[src/rtl/pwm_multi_channel_gen.sv]
// pwm_multi_channel_gen: N-channel PWM with a shared period counter, double-buffered duties and debounced inc/dec buttons.
// Define PWM_CENTER_ALIGN_EN for up/down (center-aligned) counting with a 2*PERIOD cycle period.
module pwm_multi_channel_gen #(
    parameter int NUM_CH    = 4,
    parameter int CNT_W     = 8,
    parameter int PERIOD    = 10,
    parameter int STEP      = 1,
    parameter int DUTY_INIT = 5,
    parameter int DEB_DIV   = 4,
    parameter int SEL_W     = (NUM_CH > 1) ? $clog2(NUM_CH) : 1
) (
    input  logic              clk,
    input  logic              rst,
    input  logic              inc_btn,
    input  logic              dec_btn,
    input  logic [SEL_W-1:0]  ch_sel,
    output logic [NUM_CH-1:0] pwm_out,
    output logic [CNT_W-1:0]  duty_o,
    output logic              period_tick
);
    localparam int DW = (DEB_DIV > 1) ? $clog2(DEB_DIV) : 1;
    localparam logic [DW-1:0]    DEB_MAX = DW'(DEB_DIV - 1);
    localparam logic [CNT_W-1:0] CNT_MAX = CNT_W'(PERIOD - 1);
    localparam logic [CNT_W-1:0] D_INIT  = CNT_W'(DUTY_INIT);
    localparam logic [CNT_W:0]   PER_X   = (CNT_W+1)'(PERIOD);
    localparam logic [CNT_W:0]   STEP_X  = (CNT_W+1)'(STEP);

    logic [DW-1:0]     deb_cnt;
    logic              tick, inc_s1, inc_s2, dec_s1, dec_s2, inc_press, dec_press;
    logic [CNT_W-1:0]  cnt, sel_duty, nxt_duty;
    logic [CNT_W:0]    sum;
    logic              sel_ok, upd, wrap;
    logic [NUM_CH-1:0] hit;
    logic [CNT_W-1:0]  shadow [NUM_CH];
    logic [CNT_W-1:0]  active [NUM_CH];

    assign tick      = deb_cnt == DEB_MAX;
    assign inc_press = inc_s1 & ~inc_s2 & tick;
    assign dec_press = dec_s1 & ~dec_s2 & tick;
    assign upd       = sel_ok & (inc_press ^ dec_press);
    assign duty_o    = sel_duty;

    always_ff @(posedge clk or posedge rst)
        if (rst) begin
            deb_cnt <= '0;
            inc_s1  <= 1'b0;
            inc_s2  <= 1'b0;
            dec_s1  <= 1'b0;
            dec_s2  <= 1'b0;
        end else begin
            deb_cnt <= tick ? '0 : deb_cnt + DW'(1);
            if (tick) begin
                inc_s1 <= inc_btn;
                inc_s2 <= inc_s1;
                dec_s1 <= dec_btn;
                dec_s2 <= dec_s1;
            end
        end

    // Out-of-range selects match no channel, so presses on them are dropped.
    always_comb begin
        sel_ok   = 1'b0;
        sel_duty = '0;
        for (int i = 0; i < NUM_CH; i++)
            if (ch_sel == SEL_W'(i)) begin
                sel_ok   = 1'b1;
                sel_duty = shadow[i];
            end
        sum      = {1'b0, sel_duty} + STEP_X;
        nxt_duty = inc_press ? ((sum > PER_X) ? PER_X[CNT_W-1:0] : sum[CNT_W-1:0])
                 : (({1'b0, sel_duty} < STEP_X) ? '0 : sel_duty - STEP_X[CNT_W-1:0]);
    end

    always_ff @(posedge clk or posedge rst)
        if (rst) begin
            for (int i = 0; i < NUM_CH; i++) begin
                shadow[i] <= D_INIT;
                active[i] <= D_INIT;
            end
        end else begin
            for (int i = 0; i < NUM_CH; i++) begin
                if (upd && ch_sel == SEL_W'(i))
                    shadow[i] <= nxt_duty;
                if (wrap)
                    active[i] <= shadow[i];
            end
        end

`ifdef PWM_CENTER_ALIGN_EN
    logic dir_up;
    assign wrap = !dir_up && cnt == '0;

    // Endpoints are held one extra cycle while the direction flips.
    always_ff @(posedge clk or posedge rst)
        if (rst) begin
            cnt    <= '0;
            dir_up <= 1'b1;
        end else if (dir_up) begin
            if (cnt == CNT_MAX)
                dir_up <= 1'b0;
            else
                cnt <= cnt + CNT_W'(1);
        end else begin
            if (cnt == '0)
                dir_up <= 1'b1;
            else
                cnt <= cnt - CNT_W'(1);
        end

    always_comb
        for (int i = 0; i < NUM_CH; i++)
            hit[i] = ({1'b0, cnt} + {1'b0, active[i]}) >= PER_X;
`else
    assign wrap = cnt == CNT_MAX;

    always_ff @(posedge clk or posedge rst)
        if (rst)
            cnt <= '0;
        else
            cnt <= wrap ? '0 : cnt + CNT_W'(1);

    always_comb
        for (int i = 0; i < NUM_CH; i++)
            hit[i] = cnt < active[i];
`endif

    always_ff @(posedge clk or posedge rst)
        if (rst) begin
            pwm_out     <= '0;
            period_tick <= 1'b0;
        end else begin
            pwm_out     <= hit;
            period_tick <= wrap;
        end
endmodule

[config.mk]
export PLATFORM = ihp-sg13g2
export DESIGN_NAME = pwm_multi_channel_gen
export DESIGN_NICKNAME = d
export VERILOG_FILES = /design/src/rtl/pwm_multi_channel_gen.sv
export SDC_FILE = /design/constraint.sdc
export NUM_CORES = 1
export LEC_CHECK = 0
export ABC_CLOCK_PERIOD_IN_PS = 2700
export BUFFER_PORTS_ARGS = -buffer_cell sg13g2_buf_1
export CAP_MARGIN = 20
export CORE_AREA = 20 20 147 150
export CTS_CLUSTER_DIAMETER = 120
export DETAILED_ROUTE_END_ITERATION = 12
export DIE_AREA = 0 0 167 170
export GPL_TIMING_DRIVEN = 0
export PLACE_DENSITY = 0.68
export RECOVER_POWER = 25
export SYNTH_ARGS = -nofsm -noshare
export SYNTH_HDL_FRONTEND = slang
export SYNTH_SLANG_ARGS = --single-unit
[constraint.sdc]
create_clock -name clk -period 2.7 [get_ports clk]
set_clock_uncertainty 0.05 [all_clocks]
set_input_delay 0.54 -clock clk [delete_from_list [all_inputs] [get_ports clk]]
set_output_delay 0.54 -clock clk [all_outputs]
set_load 0.05 [all_outputs]
### After elaboration in Yosys (flattened, before gate mapping)

Index checks and enable logic that the tools add are counted.

* flip-flop bits (word level): 83
* input bits: 6
* output and inout bits: 13

* add/sub/neg operators: 4
* order comparisons: 6
* equal/unequal tests: 5
* muxes and demuxes: 13
* bitwise gates (word level): 8
* reduce and logical (&&, ||, !) cells: 5

Operator list (number)
* $mux 8: 8
* $lt 8x8->1: 4
* $add 8x1->9 const B: 1
* $gt 9x4->1 const B: 1
* $add 8x1->8 const B: 1
* $eq 8x4->1 const B: 1
* $lt 8x1->1 const B: 1
* $sub 8x1->8 const B: 1
* $eq 2x2->1 const B: 3
* $and 1x1->1: 5
* $logic_and 1x1->1: 4
* $mux 1: 4
* $add 2x1->2 const B: 1
* $eq 2x1->1 const B: 1
* $logic_not 2->1: 1
* $mux 2: 1
* $not 1->1: 2
* $xor 1x1->1: 1

### Logic depth before layout (Yosys ltp)

Gate-level depths: netlist (run 1).

* word-level depth: 9
* mapped depth: 8

### Least setup slack after synthesis (run 1)

No wires, ideal clock.

* path type: input-to-reg
* from: input port ch_sel[0]
* to: register shadow[11] (netlist name)
* setup time: 0.122 ns
* arrival time: 1.705 ns
* data required time: 2.528 ns
* path slack: 0.822 ns
* stages: 7
* buffers on the path: 1
* path through: buf_8 -> mux4_1 -> nor4_2 -> nand2b_2 -> a221oi_1 -> o21ai_1 -> mux2_1

* longest elaborated chain between the ends: 9
* elaborated cells between the ends (all ways): 21

RTL lines
* from (decl): line 16 `input logic [SEL_W-1:0] ch_sel,`
* $logic_not 2->1: line 65 `if (ch_sel == SEL_W'(i)) begin`
* $mux 8 (3 in series): line 65
* $mux 8 (*): line 65
* net duty_o[7]: line 18 `output logic [CNT_W-1:0] duty_o,`
* $add 8x1->9: line 69 `sum = {1'b0, sel_duty} + STEP_X;`
* $gt 9x4->1: line 70 `nxt_duty = inc_press ? ((sum > PER_X) ? PER_X[CNT_W-1:0] : sum[CNT_W-1:0])`
* $mux 8: line 70
* $mux 8 (*): line 70
* to (signal, indexed assignment): line 83 `shadow[i] <= nxt_duty;`
* to (decl): line 34 `logic [CNT_W-1:0] shadow [NUM_CH];`

Mark *: on every way through the listed nets, which the timed path passes. The rest lies on a longest branch.
A chain may end at the register's enable or synchronous reset.

### Worst setup path in the final report (run 1)

* from: input port ch_sel[0]
* to: output port duty_o[2]

* longest elaborated chain between the ends: 5
* elaborated cells between the ends (all ways): 8

RTL lines (line)
* $logic_not 2->1: 65
* $mux 8 (3 in series): 65
* $mux 8 (*): 65
* to (decl): 18

Mark *: on every way between the ends. The rest lies on a longest branch, timed or not.

==> flow_metrics.py, run 1 <==
metrics = {
    "run_status": {
        "status": "complete, but fails checks",
        "violations": "fanout limit",
    },
    "synth": {
        "yosys_warnings": 1,
        "yosys.cell_types.count": 35,
        "synth_area_leaders": "dfrbpq_1 52%, mux2_1 14%, mux4_1 3.9%, o21ai_1 2.3%, buf_8 2.1%",
        "synth_seq_cells": 83,
        "synth_top_cell_by_area": "dfrbpq_1",
        "syn_inst": 384,
        "synth_area_per_cell_um2": 20.4,
        "yosysSeqAreaShare_pct": 51.9,
        "synth_nets": 390,
        "syn_area_um2": 7840,
        "synth.top_cell.area_share_pct": 51.9,
        "synth_flop_cell": "dfrbpq_1",
    },
    "worst_setup_path": {
        "r2r_slack_ns": 0.86,
        "crit_path_max_fanout": 8,
        "cp.arrival_ns": 1.71,
        "worstSetupEndpointType": "primary output",
        "critical_path_class": "primary input to primary output",
        "timing.rr.start": "cnt[4]",
        "required_ns": 2.11,
        "start_kind": "primary input",
        "rr_worst_depth": 9,
        "reg2reg_to": "cnt[1]",
        "startpoint": "ch_sel[0]",
        "endpoint": "duty_o[2]",
    },
    "power": {
        "p_per_area_nw_per_um2": 369,
        "combPwrFrac_pct": 13.8,
        "p_leak_nw": 502,
        "p_int_mw": 2.55,
        "p_seq_share_pct": 61.5,
        "p_switching_mw": 0.624,
        "vdd_ir_drop_max_uv": 3380,
        "power_switching_share_pct": 19.6,
        "p_clk_share_pct": 24.7,
    },
    "place": {
        "gp_congestion": 0.478,
        "dp.cells": 429,
        "dp_hpwl_mm": 9.68,
        "pre_cts_ws_ns": 0.191,
        "port_buffers": 18,
    },
    "timing": {
        "slew_headroom_pct": 87.6,
        "hold_viol_final": 0,
        "fin_ws_ns": 0.405,
        "finalCritPeriodShare_pct": 85.0,
        "tightestPinTransition_ns": 0.310,
        "setup_viol": 0,
        "min_period_ns": 2.30,
        "drv_fanout": 1,
        "drv_slew": 0,
        "rsz0062_at_grt": "no",
        "fmax_mhz": 436,
    },
    "floorplanning": {
        "fp.dieArea_um2": 28400,
        "initial_core_util_pct": 49.6,
        "core-area_um2": 15800,
        "rows": 33,
        "dieWidth_um": 167,
        "pin_count": 19,
        "die-height_um": 170,
        "tap_cells": 0,
    },
    "clock_network": {
        "clk_latency_ns": 0.34,
        "cts_tree": "built",
        "cts_setup_buffers": 0,
        "clk_pin_slew_ns": 0.04,
        "cts.sinks": 83,
        "hold_buffers": 0,
        "clk_path_buf_depth": 2,
        "ctsHtreeMaxLevel": 4,
        "root_buffer": "buf_4",
        "cts_resized": 0,
        "cts_made_buffers": 17,
    },
    "global_routing": {
        "grt_max_degree": 17,
        "grt_first_pass_wirelength_mm": 20.8,
        "first_global_vias": 3127,
        "grt_usage_pct": 6.40,
        "grt_antenna_before_repair": 0,
        "overflow": 0,
    },
    "detailed_routing": {
        "vias_per_cell": 6.56,
        "routed_wl_mm": 12.7,
        "num_vias": 3012,
        "initialDrtViolationCount": 201,
        "wire_per_inst_um": 27.7,
        "drtAntennaViolNets": 0,
        "firstDrtPassIters": 4,
        "drcViolationCount": 0,
    },
    "cells_and_area": {
        "final_nets": 454,
        "area_delta_synth_final_pct": 9.86,
        "insertedDiodeCount": 0,
        "drive_gt1_share_pct": 7.19,
        "stdcell_count": 459,
    },
    "hold_path": {
        "holdCritPathClass": "register to register",
        "hp-start": "deb_cnt[0]",
    },
    "job": {
        "cap_violations": 0,
    },
}
metal layers:
layer / GRT usage [%] / wire length, um / vias up
Metal1: - / - / 1577
Metal2: 15.8 / 6540 / 1365
Metal3: 10.5 / 5740 / 70
Metal4: 0 / 431 / 0
Metal5: 0 / 0 / -
worst max-delay path, stage by stage:
cell and delay, ns:
buf_1 0.13, buf_8 0.11, buf_1 0.24, mux4_1 0.37, inv_1 0.09, buf_1 0.22
placed cells by master, fill, tap and decap left out, types with 8 or more instances in the layout:
master and count:
inv_1 31, or2_1 11, dfrbpq_1 83, buf_1 62, a221oi_1 11, nand2b_1 17
nor4_1 10, a21oi_1 16, xnor2_1 8, mux4_1 8, nor2b_1 10, buf_8 22
nand2_1 18, nor2_1 22, o21ai_1 20, mux2_1 62, nand3b_1 11
metrics by stage:
step	power (mW)	setup TNS, ns	area, um^2	util, %	hold slack (ns)
2_1_floorplan	2.30	0	7840	-	0.198
3_3_place_gp	2.40	-6.40	7970	50.4	0.207
3_5_place_dp	2.41	0	8170	51.7	0.215
4_1_cts	3.20	0	8630	54.6	0.225
5_1_grt	3.30	0	8610	54.5	0.252
6_report	3.18	0	8610	54.5	0.219
how the worst min path moves through the flow:
stage	to	slack [ns]	depth (start not counted)
final	deb_cnt[0]	0.22	1
after global routing	deb_cnt[0]	0.25	1
after CTS	deb_cnt[0]	0.23	1
after detailed placement	deb_cnt[0]	0.22	1
after global placement	deb_cnt[0]	0.21	1
after floorplan	deb_cnt[0]	0.20	1
layout make-up:
| class | instances | area [um^2] |
|---|---|---|
| Fill cell | 835 | 7190 |
| Sequential cell | 83 | 4070 |
| Multi-Input combinational cell | 256 | 3310 |
| Clock buffer | 17 | 392 |
| Buffer | 27 | 348 |
| Timing Repair Buffer | 45 | 327 |
| Inverter | 18 | 98.0 |
| Clock inverter | 13 | 70.8 |
cells by family after synthesis:
kind of cell / Yosys count / share of synthesized area, %
compound gates: 51 / 6.85
xor+xnor: 9 / 1.67
buf+inv: 45 / 5.90
flops: 83 / 51.9
mux: 71 / 18.5
simple gates: 125 / 15.2
Yosys cell counts (all sizes together) (10+ instances only):
cell type and n:
nor4 12, inv 18, a21oi 16, a221oi 11
nand2 18, dfrbpq 83, buf 27, mux2 63
nor2b 10, nor2 23, nand2b 18, nand3b 11
o21ai 20, or2 11
sequential cells by signal, indices dropped and copies added, names as in the netlist:
register and flops:
period_tick 1, cnt 8, dec_s1 1, inc_s1 1, pwm_out 4, dec_s2 1
active 32, deb_cnt 2, inc_s2 1, shadow 32
power by group through the flow:
stage	sequential [mW]	combinational, mW	clock, mW
after floorplan	1.95	0.351	0
after global placement	1.98	0.423	0
after detailed placement	1.97	0.441	0
after CTS	1.96	0.443	0.801
after global routing	1.97	0.482	0.847
final	1.95	0.440	0.783
Note: power is estimated with default switching activity, not from simulation.
==> run 2, diff against run 1 <==
--- a/config.mk
+++ b/config.mk
@@ -8,12 +8,14 @@
 export ABC_CLOCK_PERIOD_IN_PS = 2700
 export BUFFER_PORTS_ARGS = -buffer_cell sg13g2_buf_1
 export CAP_MARGIN = 20
+export CELL_PAD_IN_SITES_DETAIL_PLACEMENT = 1
+export CELL_PAD_IN_SITES_GLOBAL_PLACEMENT = 1
 export CORE_AREA = 20 20 147 150
 export CTS_CLUSTER_DIAMETER = 120
 export DETAILED_ROUTE_END_ITERATION = 12
 export DIE_AREA = 0 0 167 170
 export GPL_TIMING_DRIVEN = 0
-export PLACE_DENSITY = 0.68
+export PLACE_DENSITY_LB_ADDON = 0.1
 export RECOVER_POWER = 25
 export SYNTH_ARGS = -nofsm -noshare
 export SYNTH_HDL_FRONTEND = slang
==> flow_metrics.py, run 2 (synthesized netlist as in run 1, its figures left out) <==
metrics = {
    "place": {
        "port_buffers": 18,
        "place_area_um2": 8180,
        "gp_congestion": 0.489,
        "dp.cells": 430,
        "pre_cts_ws_ns": 0.103,
        "dp_hpwl_mm": 10.9,
    },
    "timing": {
        "fmax_mhz": 426,
        "min_period_ns": 2.35,
        "drv_slew": 0,
        "setup_viol": 0,
        "finalCritPeriodShare_pct": 86.9,
        "slew_headroom_pct": 87.1,
        "drv_fanout": 1,
        "fin_ws_ns": 0.354,
        "hold_ws_ns": 0.220,
        "tightestPinTransition_ns": 0.323,
        "fin_tns_setup_ns": 0,
        "hold_viol_final": 0,
        "rsz0062_at_grt": "no",
    },
    "worst_setup_path": {
        "required_ns": 2.11,
        "cp.arrival_ns": 1.76,
        "start_kind": "primary input",
        "r2r_slack_ns": 0.80,
        "worstSetupEndpointType": "primary output",
        "crit_path_max_fanout": 8,
        "critical_path_class": "primary input to primary output",
    },
    "floorplanning": {
        "tap_cells": 0,
        "die-height_um": 170,
        "core-area_um2": 15800,
        "fp.dieArea_um2": 28400,
        "rows": 33,
        "initial_core_util_pct": 49.6,
        "dieWidth_um": 167,
        "pin_count": 19,
    },
    "run_status": {
        "status": "complete, but fails checks",
        "violations": "fanout limit",
    },
    "clock_network": {
        "ctsHtreeMaxLevel": 4,
        "root_buffer": "buf_4",
        "cts_setup_buffers": 0,
        "hold_buffers": 0,
        "clk_path_buf_depth": 2,
        "cts_resized": 0,
        "clk_pin_slew_ns": 0.04,
        "cts_tree": "built",
        "clk_latency_ns": 0.34,
        "cts.sinks": 83,
        "cts_made_buffers": 17,
    },
    "detailed_routing": {
        "drtAntennaViolNets": 0,
        "num_vias": 3042,
        "initialDrtViolationCount": 123,
        "routed_wl_mm": 14.4,
        "wire_per_inst_um": 31.3,
        "vias_per_cell": 6.61,
        "firstDrtPassIters": 4,
        "drcViolationCount": 0,
    },
    "cells_and_area": {
        "post-route-util_pct": 54.5,
        "fin_area_um2": 8620,
        "layout_common_cells": "83 x dfrbpq_1, 63 x buf_1, 62 x mux2_1, 31 x inv_1",
        "area_delta_synth_final_pct": 9.95,
        "insertedDiodeCount": 0,
        "stdcell_count": 460,
        "reg_top3": "active: 32 flops, shadow: 32 flops, cnt: 8 flops",
        "final_nets": 455,
        "layout_commonest_cell": "dfrbpq_1",
        "drive_gt1_share_pct": 7.17,
    },
    "job": {
        "cap_violations": 0,
    },
    "power": {
        "finalPower_mw": 3.20,
        "power_switching_share_pct": 20.3,
        "p_seq_share_pct": 61.1,
        "vdd_ir_drop_max_uv": 3680,
        "p_leak_nw": 466,
        "p_per_area_nw_per_um2": 371,
        "p_clk_share_pct": 24.9,
        "p_switching_mw": 0.650,
        "p_int_mw": 2.55,
        "combPwrFrac_pct": 14.0,
    },
    "global_routing": {
        "grt_usage_pct": 7.09,
        "grt_first_pass_wirelength_mm": 22.6,
        "first_global_vias": 3278,
        "grt_antenna_before_repair": 0,
        "grt_max_degree": 17,
        "overflow": 0,
    },
    "hold_path": {
        "holdCritPathClass": "register to register",
    },
}
==> run 2: changes by cell type in the layout (fill, tap and decap cells not counted) <==
cell | before | now
buf_1 | 62 | 63
==> run 2: worst paths after layout <==
check | start | endpoint | depth (start not counted)
setup reg to reg | cnt[4] | active[22] | 9
hold reg to reg | deb_cnt[1] | deb_cnt[1] | 1
setup / recovery | ch_sel[1] | duty_o[4] | 6
max in group asynchronous | rst | active[25] | 6
hold / removal | deb_cnt[1] | deb_cnt[1] | 1
min in group asynchronous | rst | shadow[28] | 4
==> run 2: worst max-delay path: stages <==
cell,delay [ns]
buf_1,0.19
buf_16,0.13
buf_1,0.27
mux4_1,0.33
buf_4,0.11
buf_1,0.18
==> run 2: area by class of cell <==
| class | count | area [um^2] |
|---|---|---|
| Inverter | 18 | 98.0 |
| Clock buffer | 17 | 392 |
| Buffer | 27 | 348 |
| Timing Repair Buffer | 46 | 334 |
| Sequential cell | 83 | 4070 |
| Fill cell | 949 | 7190 |
| Clock inverter | 13 | 70.8 |
| Multi-Input combinational cell | 256 | 3310 |
==> run 2: power by group through the flow <==
stage	logic, mW	clock network, mW	registers (mW)
after floorplan	0.351	0	1.95
after global placement	0.430	0	1.98
after detailed placement	0.448	0	1.98
after CTS	0.451	0.811	1.96
after global routing	0.488	0.858	1.98
final	0.449	0.797	1.96
==> run 2: per-layer routing <==
layer / wire length (um) / global-route usage (%) / vias up
Metal1: - / - / 1573
Metal2: 8020 / 18.2 / 1422
Metal3: 6200 / 11.1 / 45
Metal4: 159 / 0 / 2
Metal5: 1 / 0 / -
==> run 3, diff against run 2 <==
==> constraint.sdc (replaced) <==
create_clock -name clk -period 2.7 [get_ports clk]
set_clock_uncertainty 0.05 [all_clocks]
set_input_delay 0.135 -clock clk [delete_from_list [all_inputs] [get_ports clk]]
set_output_delay 0.135 -clock clk [all_outputs]
set_load 0.05 [all_outputs]
==> flow_metrics.py, run 3 (synthesized netlist as in run 1, its figures left out) <==
metrics = {
    "power": {
        "p_leak_nw": 464,
        "vdd_ir_drop_max_uv": 3630,
        "finalPower_mw": 3.20,
        "p_per_area_nw_per_um2": 369,
    },
    "worst_setup_path": {
        "crit_path_max_fanout": 8,
        "critical_path_class": "primary input to register",
        "required_ns": 2.86,
        "timing.rr.start": "cnt[4]",
        "cp.arrival_ns": 2.05,
        "start_kind": "primary input",
        "rr_worst_depth": 9,
        "r2r_slack_ns": 0.82,
        "endpoint": "shadow[3]",
        "startpoint": "ch_sel[1]",
        "reg2reg_to": "active[22]",
        "worstSetupEndpointType": "register",
    },
    "timing": {
        "tightestPinTransition_ns": 0.323,
        "hold_ws_ns": 0.220,
        "drv_slew": 0,
        "fin_tns_setup_ns": 0,
        "hold_viol_final": 0,
        "drv_fanout": 1,
        "fmax_mhz": 529,
        "min_period_ns": 1.89,
        "rsz0062_at_grt": "no",
        "slew_headroom_pct": 87.1,
        "finalCritPeriodShare_pct": 70.0,
        "setup_viol": 0,
    },
    "place": {
        "place_area_um2": 8180,
        "gp_congestion": 0.489,
        "dp_hpwl_mm": 10.9,
        "port_buffers": 18,
    },
    "clock_network": {
        "cts_resized": 0,
        "root_buffer": "buf_4",
        "clk_pin_slew_ns": 0.04,
        "cts.sinks": 83,
        "cts_tree": "built",
        "ctsHtreeMaxLevel": 4,
        "clk_path_buf_depth": 2,
        "cts_made_buffers": 17,
        "clk_latency_ns": 0.33,
    },
    "hold_path": {
        "hp-start": "deb_cnt[1]",
        "holdCritPathClass": "register to register",
    },
    "floorplanning": {
        "die-height_um": 170,
        "pin_count": 19,
        "rows": 33,
        "core-area_um2": 15800,
        "tap_cells": 0,
        "initial_core_util_pct": 49.6,
        "fp.dieArea_um2": 28400,
        "dieWidth_um": 167,
    },
    "cells_and_area": {
        "fillers": 946,
        "register_area_um2": 4070,
        "layout_commonest_cell": "dfrbpq_1",
        "multiInputGateArea_um2": 3310,
        "area_delta_synth_final_pct": 10.6,
        "fin_area_um2": 8670,
        "insertedDiodeCount": 0,
        "reg_top3": "active: 32 flops, shadow: 32 flops, cnt: 8 flops",
        "drive_gt1_share_pct": 7.36,
        "final_nets": 457,
        "layout_common_cells": "83 x dfrbpq_1, 62 x buf_1, 62 x mux2_1, 31 x inv_1, 23 x buf_8",
    },
    "job": {
        "cap_violations": 0,
    },
    "detailed_routing": {
        "routed_wl_mm": 14.4,
        "vias_per_cell": 6.55,
        "num_vias": 3028,
        "initialDrtViolationCount": 179,
        "drtAntennaViolNets": 0,
        "firstDrtPassIters": 6,
        "drcViolationCount": 0,
        "wire_per_inst_um": 31.1,
    },
    "global_routing": {
        "grt_usage_pct": 7.09,
        "grt_max_degree": 17,
        "overflow": 0,
        "grt_first_pass_wirelength_mm": 22.6,
        "grt_antenna_before_repair": 0,
        "first_global_vias": 3283,
    },
    "run_status": {
        "violations": "fanout limit",
        "status": "complete, but fails checks",
    },
}
==> run 3: cell types whose count changed in the layout (fill, tap and decap cells not counted) <==
cell           change
buf_1              -1
buf_8              +1
dlygate4sd3_1      +2
==> run 3: worst min path at each step <==
| stage | cells after the start | endpoint | slack [ns] |
|---|---|---|---|
| 2_1_floorplan | 1 | deb_cnt[0] | 0.20 |
| 4_1_cts | 1 | deb_cnt[1] | 0.22 |
| 3_5_place_dp | 1 | deb_cnt[1] | 0.22 |
| 3_3_place_gp | 1 | deb_cnt[0] | 0.21 |
| 6_report | 1 | deb_cnt[1] | 0.22 |
| 5_1_grt | 1 | deb_cnt[1] | 0.24 |
==> run 3: metrics by stage <==
stage	instances	worst slack [ns]	util (%)
after floorplan	384	0.869	-
after global placement	402	0.287	50.4
after detailed placement	430	0.508	51.7
after CTS	462	0.785	54.9
after global routing	462	0.636	54.9
final	462	0.810	54.9
==> run 3: repair_timing <==
action | in CTS | in global routing
hold endpoints to repair | 2 | 0
hold buffers | 2 | 0
setup buffers | 0 | 0
==> run 3: critical path, stage by stage <==
cell and delay [ns]:
buf_1 0.19, buf_16 0.13, buf_1 0.27, mux4_1 0.33, buf_4 0.11, nor4_2 0.25, nand2b_2 0.11, a221oi_1 0.17
o21ai_1 0.18, mux2_1 0.16
==> run 3: where the power goes <==
group	switching, mW	internal (mW)
Combinational	0.235	0.215
Sequential	0.0791	1.88
Clock	0.333	0.461
==> run 3: layer usage <==
| metal | track usage [%] | vias to the layer above | wire, um |
|---|---|---|---|
| Metal1 | - | 1580 | - |
| Metal5 | 0 | - | 3 |
| Metal2 | 18.2 | 1402 | 8020 |
| Metal3 | 11.1 | 44 | 6170 |
| Metal4 | 0 | 2 | 179 |
==> run 3: area by class of cell <==
class                   instances  share of cell area [%]
clock inverters                13                   0.816
clock buffers                  17                    4.52
flip-flops and latches         83                    46.9
multi-input cells             256                    38.2
inverters                      18                    1.13
plain buffers                  27                    4.21
repair buffers                 48                    4.23
